File: src/rtl/exp_series_ctrl.sv
// Horner-rule sequencer for truncated exp(x): reads coefficients N..0 from ROM and chains acc*x+c FMA ops.
// Define FMA_TIMEOUT_EN to abort with err when the FMA stalls for TIMEOUT_CYCLES in ISSUE or WAIT_RES.
module exp_series_ctrl #(
    parameter int DATA_WIDTH     = 32,
    parameter int ADDR_WIDTH     = 6,
    parameter int NUM_COEFF      = 33,
    parameter int TIMEOUT_CYCLES = 64
) (
    input  logic                  clk,
    input  logic                  rst,
    input  logic                  start,
    input  logic [DATA_WIDTH-1:0] x_in,
    input  logic [ADDR_WIDTH-1:0] num_terms,
    output logic                  busy,
    output logic                  done,
    output logic [DATA_WIDTH-1:0] result,
    output logic                  err,
    output logic                  rom_rd,
    output logic [ADDR_WIDTH-1:0] rom_addr,
    input  logic [DATA_WIDTH-1:0] rom_data,
    output logic                  fma_valid,
    input  logic                  fma_ready,
    output logic [DATA_WIDTH-1:0] fma_a,
    output logic [DATA_WIDTH-1:0] fma_b,
    output logic [DATA_WIDTH-1:0] fma_c,
    input  logic                  fma_res_valid,
    input  logic [DATA_WIDTH-1:0] fma_res
);
    typedef enum logic [2:0] {
        S_IDLE, S_RD, S_CAP, S_ISSUE, S_WAIT_RES, S_DONE
    } state_t;

    localparam logic [ADDR_WIDTH-1:0] MAX_IDX = ADDR_WIDTH'(NUM_COEFF - 1);

    state_t                r_state, w_next;
    logic [DATA_WIDTH-1:0] r_x, r_acc, r_coeff, r_result;
    logic [ADDR_WIDTH-1:0] r_k;
    logic                  r_first, r_err;
    logic                  w_n_oob, w_timeout;

    assign w_n_oob = (num_terms > MAX_IDX);

`ifdef FMA_TIMEOUT_EN
    localparam int TW = $clog2(TIMEOUT_CYCLES + 1);
    logic [TW-1:0] r_tmo;
    logic          w_in_fma;

    assign w_in_fma  = (r_state == S_ISSUE) || (r_state == S_WAIT_RES);
    assign w_timeout = w_in_fma && (r_tmo == TW'(TIMEOUT_CYCLES));

    // Restarts from zero on every entry into ISSUE or WAIT_RES.
    always_ff @(posedge clk) begin
        if (rst || !w_in_fma || (w_next != r_state))
            r_tmo <= '0;
        else
            r_tmo <= r_tmo + 1'b1;
    end
`else
    // Watchdog compiled out: a non-negative limit never fires.
    assign w_timeout = (TIMEOUT_CYCLES < 0);
`endif

    always_ff @(posedge clk) begin
        if (rst)
            r_state <= S_IDLE;
        else
            r_state <= w_next;
    end

    always_comb begin
        w_next    = r_state;
        busy      = (r_state != S_IDLE);
        done      = 1'b0;
        err       = 1'b0;
        rom_rd    = 1'b0;
        fma_valid = 1'b0;
        case (r_state)
            S_IDLE: begin
                if (start)
                    w_next = w_n_oob ? S_DONE : S_RD;
            end
            S_RD: begin
                rom_rd = 1'b1;
                w_next = S_CAP;
            end
            S_CAP: begin
                if (!r_first)
                    w_next = S_ISSUE;
                else if (r_k == '0)
                    w_next = S_DONE;
                else
                    w_next = S_RD;
            end
            S_ISSUE: begin
                fma_valid = 1'b1;
                if (fma_ready)
                    w_next = S_WAIT_RES;
                else if (w_timeout)
                    w_next = S_DONE;
            end
            S_WAIT_RES: begin
                if (fma_res_valid)
                    w_next = (r_k == '0) ? S_DONE : S_RD;
                else if (w_timeout)
                    w_next = S_DONE;
            end
            S_DONE: begin
                done   = 1'b1;
                err    = r_err;
                w_next = S_IDLE;
            end
            default: w_next = S_IDLE;
        endcase
    end

    // result is loaded on the transition into DONE so it is valid alongside done.
    always_ff @(posedge clk) begin
        if (rst) begin
            r_x      <= '0;
            r_acc    <= '0;
            r_coeff  <= '0;
            r_result <= '0;
            r_k      <= '0;
            r_first  <= 1'b0;
            r_err    <= 1'b0;
        end else begin
            case (r_state)
                S_IDLE: begin
                    if (start) begin
                        r_x     <= x_in;
                        r_k     <= num_terms;
                        r_first <= 1'b1;
                        r_err   <= w_n_oob;
                        if (w_n_oob)
                            r_result <= '0;
                    end
                end
                S_CAP: begin
                    if (r_first) begin
                        r_acc   <= rom_data;
                        r_first <= 1'b0;
                        if (r_k == '0)
                            r_result <= rom_data;
                        else
                            r_k <= r_k - 1'b1;
                    end else begin
                        r_coeff <= rom_data;
                    end
                end
                S_ISSUE: begin
                    if (!fma_ready && w_timeout) begin
                        r_err    <= 1'b1;
                        r_result <= '0;
                    end
                end
                S_WAIT_RES: begin
                    if (fma_res_valid) begin
                        r_acc <= fma_res;
                        if (r_k == '0)
                            r_result <= fma_res;
                        else
                            r_k <= r_k - 1'b1;
                    end else if (w_timeout) begin
                        r_err    <= 1'b1;
                        r_result <= '0;
                    end
                end
                default: ;
            endcase
        end
    end

    assign result   = r_result;
    assign rom_addr = r_k;
    assign fma_a    = r_acc;
    assign fma_b    = r_x;
    assign fma_c    = r_coeff;

endmodule

File: config.mk
export PLATFORM = ihp-sg13g2
export DESIGN_NAME = exp_series_ctrl
export DESIGN_NICKNAME = d
export VERILOG_FILES = /design/src/rtl/exp_series_ctrl.sv
export SDC_FILE = /design/constraint.sdc
export NUM_CORES = 1
export LEC_CHECK = 0
export BUFFER_PORTS_ARGS = -buffer_cell sg13g2_buf_2
export CAP_MARGIN = 20
export CORE_MARGIN = 18
export CORE_UTILIZATION = 25
export DETAILED_ROUTE_END_ITERATION = 12
export PLACE_DENSITY = 0.55
export SKIP_LAST_GASP = 1
export SLEW_MARGIN = 40
export SYNTH_ARGS = -nofsm -noshare
export SYNTH_HDL_FRONTEND = slang
export SYNTH_SLANG_ARGS = --single-unit
File: constraint.sdc
create_clock -name clk -period 2.4 [get_ports clk]
set_input_delay 0.48 -clock clk [delete_from_list [all_inputs] [get_ports clk]]
set_output_delay 0.48 -clock clk [all_outputs]
set_load 0.01 [all_outputs]
* Word-level counts from Yosys, hierarchy flattened *
Index checks and enable logic that the tools add are counted.

operators by class
  add/subtract/negate cells = 1
  order comparisons = 1
  equal/unequal tests = 12
  multiplexer cells = 28
  bitwise logic cells = 1
  reduce and logical (&&, ||, !) cells = 13

operators with widths
  kind                   count
  $mux W32               8
  $pmux W32 S3           1
  $pmux W32 S2           1
  $mux W6                4
  $mux W3                6
  $pmux W6 S3            1
  $pmux W3 S5            1
  $ne A2 B2 Y1 const B   7
  $reduce_and A7 Y1      1
  $eq A3 B2 Y1 const B   2
  $eq A3 B3 Y1 const B   2
  $gt A6 B6 Y1 const B   1
  $logic_not A6 Y1       1
  $reduce_and A2 Y1      3
  $reduce_and A3 Y1      2
  $reduce_bool A3 Y1     2
  $sub A6 B1 Y6 const B  1
  $mux W1                5
  $reduce_and A4 Y1      1
  $reduce_bool A2 Y1     2
  $eq A3 B1 Y1 const B   1
  $logic_not A3 Y1       1
  $pmux W1 S2            1
  $not A1 Y1             1

storage, ports and cells
  register bits = 139
  input port bits = 107
  output and inout port bits = 139
  word-level logic and storage cells = 64

* Logic depth before layout (Yosys ltp) *
  depth in word-level cells = 4
  mapped depth = 9

* Worst setup path before layout *
No wires, ideal clock.

  path type = in2reg
  start = input port start
  end = register r_result[3], in the netlist result[3]
  setup time = 0.118 ns
  arrival time = 1.174 ns
  data required time = 2.282 ns
  setup slack = 1.108 ns
  stages = 7
  path buffers = 2
  cell sequence = mux2_1 > a22oi_1 > nor4_2 > buf_8 > buf_16 > a21oi_2 > nor2b_1

on the way
  cells in the longest elaborated chain, start to end = 2

RTL lines
  element                      line  RTL
  start, declared              11    input logic start,
  $ne A2 B2 Y1 (no line)       -
  $reduce_and A7 Y1 (no line)  -
  end signal, assigned         143   r_result <= rom_data;
  end signal, assigned         160   r_result <= fma_res;
  end, declared                36    logic [DATA_WIDTH-1:0] r_x, r_acc, r_coeff, r_result;

Every way passes these cells.
A chain may end at the register's enable or synchronous reset.

* Worst setup path in the final report *
  start = register r_state[0]
  end = output port err

on the way
  cells in the longest elaborated chain, start to end = 2

RTL lines
  element                 line  RTL
  start, declared         35    state_t r_state, w_next;
  start signal, assigned  67    r_state <= w_next;
  $eq A3 B3 Y1            77    case (r_state)
  $mux W1                 77
  end, declared           17    output logic err,

Every way passes these cells.

==> flow_summary.toml <==
[logic_synthesis]
yosysTopAreaCell = "dfrbpq_1"
synth_top_area_share_pct = 52.6
synth.most_common_cell = "nand2_1"
ys_types = 31
synth-main-ff-cell = "dfrbpq_1"
ys_seq_area_share_pct = 52.6
syn_area_per_cell_sq_um = 16.8
synthTopCellsByArea = "dfrbpq_1 53%, nand2_1 7.9%, nor2_1 6.1%"
syn_area_sq_mm = 0.0130
yosys_warnings = 1
synth_commonest_cells = "141 x nand2_1, 139 x dfrbpq_1, 108 x nor2_1"
synth_seq_cells = 139
syn_inst = 770

[run]
max_cap_viol_count = 0

[worst_hold_path]
hold_depth = 3
hold_path_end = "fma_b[11]"
hp-class = "primary input to flop"
min_from = "x_in[11]"

[route]
drtAntennaViolNets = 0
post_drt_wl_per_cell_um = 28.4
drt-total-wl_mm = 35.0
drt_pre_antenna_iters = 4
dr_total_vias = 6456
via_per_inst = 5.24
first_iter_violations = 242
drc = 0

[timing]
relSlewSlack_pct = 83.7
max_freq_mhz = 536
fanout_violations = 1
worst_pin_slew_ps = 408
period_needed_ps = 1870
finalCritPeriodShare_pct = 77.8
clock_skew_ps = 6.65
rsz0062_at_grt = "false"
setup_viol = 0
hold_ws_ps = 280
fin_setup_tns_ps = 0
slew_violations = 0
hold_viol = 0

[outcome]
status = "finished, violations left"
violations = "fanout limit"

[setup_path]
worstPathArrival_ps = 1390
r2r_cells = 8
r2r-end = "result[15]"
cp-start-kind = "flop"
worst-setup-path-type = "flop to output pin"
cp_max_fo = 8
crit_start = "r_state[0]"
cp_data_required_time_ps = 1920
worst_setup_path_end_kind = "output pin"
r2r-start = "r_state[2]"
r2r_setup_slack_ps = 710

[clock_tree]
root_buffer = "buf_8"
cts_setup_buffers = 0
htreeDepth = 5
numCtsBuffers = 49
cts_resized = 0
numClockSinks = 139
clk_latency_ps = 370
clk_pin_slew_ps = 30
cts_tree = "done"
cts_buffer_depth = 3
hold_buffers = 0

[cells_and_area]
final_cell_area_sq_mm = 0.0175
diodes = 0
fin_nets = 1330
post_route_cells_drive_above_1_share_pct = 27.5
finish.utilization_pct = 34.6
syn_to_final_growth_pct = 35.4

[global_routing]
grt-ovfl-total = 0
antenna_found_initial = 0
grt_pass1_wl_mm = 51.9
grt_use_total_pct = 6.60
grt_max_degree = 17
grt_pass1_vias = 6975

[place]
hpwl_mm = 28.3
io_buffers = 245
placed_area_sq_mm = 0.0160
finalWeightedCongestion = 0.579

[die]
io_pins = 246
dieHeight_um = 264
fp.dieW_um = 264
rows = 59
core_sq_mm = 0.0506
die_area_sq_mm = 0.0695
initial_core_util_pct = 25.6
tap_cells = 0

[pwr]
comb_power_share_pct = 19.4
internal_power_w = 0.00633
netSwitchingPower_w = 0.00197
p_total_w = 0.00830
p_leak_nw = 2150
switching_share_pct = 23.8
clock_power_share_pct = 34.7
seqPwrFrac_pct = 45.8
powerDensity_mw_per_mm2 = 473
ir_worst_vdd_mv = 5.27
==> routing by layer <==
metal / track usage [%] / up-vias / wire (um)
Metal2: 15.1 / 2947 / 18000
Metal3: 11.6 / 40 / 16800
Metal1: - / 3469 / -
Metal4: 0 / 0 / 222
Metal5: 0 / - / 0
==> critical path, cell delays in order, from the launching register on <==
cell	delay (ps)
dfrbpq_1	280
buf_1	190
inv_1	140
nor2_1	170
and2_1	140
buf_2	90
==> sequential cells by signal, summed over array words and instances (netlist names) <==
name and cells:
fma_a 32, fma_b 32, fma_c 32, result 32, rom_addr 6, r_state 3, r_err 1, r_first 1
==> stage by stage <==
| step | instances | setup WS, ps |
|---|---|---|
| floorplan | 908 | 1110 |
| finish | 1232 | 534 |
| global placement | 1172 | 665 |
| CTS | 1232 | 516 |
| detailed placement | 1172 | 622 |
| global route | 1232 | 427 |
==> power by group through the flow <==
stage | Clock, W | Combinational (W) | Sequential (W)
2_1_floorplan | 0 | 0.00107 | 0.00385
3_3_place_gp | 0 | 0.00163 | 0.00383
3_5_place_dp | 0 | 0.00163 | 0.00384
4_1_cts | 0.00294 | 0.00164 | 0.00381
5_1_grt | 0.00307 | 0.00181 | 0.00384
6_report | 0.00288 | 0.00161 | 0.00381
==> kinds of logic after synthesis <==
| group | Yosys count | share of synthesized area (%) |
|---|---|---|
| other cells | 1 | 0.0560 |
| compound gates | 159 | 13.1 |
| flops | 139 | 52.6 |
| mux | 36 | 5.04 |
| buf+inv | 70 | 6.71 |
| simple gates | 365 | 22.5 |
==> layout make-up <==
class                      instances  area, sq um
clock buffer                      49         1500
clock inverter                    11         59.9
fill                            3404        33100
inverter                           7         38.1
multi-input combinational        560         5270
sequential                       139         6810
tie                              139         1010
timing repair buffer             327         2850
==> placed cells by master (no fill, tap or decap), types with 2 or more instances in the layout <==
cell type / count
buf_2: 250
nand2_1: 141
dfrbpq_1: 139
tiehi: 139
nor2_1: 108
a21oi_1: 76
buf_1: 74
nor2b_1: 55
nor3_1: 39
a22oi_1: 38
mux2_1: 36
buf_8: 33
a21oi_2: 29
inv_1: 18
buf_16: 16
o21ai_1: 8
a21o_1: 5
and2_1: 3
or2_1: 3
nand3_1: 3
a221oi_1: 3
buf_4: 3
nand2b_1: 2
nor2b_2: 2
nor3_2: 2
nor2_2: 2
==> worst max-delay path by stage <==
stage | end | depth (start not counted)
finish | err | 5
global route | err | 5
CTS | err | 5
detailed placement | result[17] | 8
global placement | result[17] | 8
floorplan | result[3] | 7
Power figures use the tool's default switching activity.
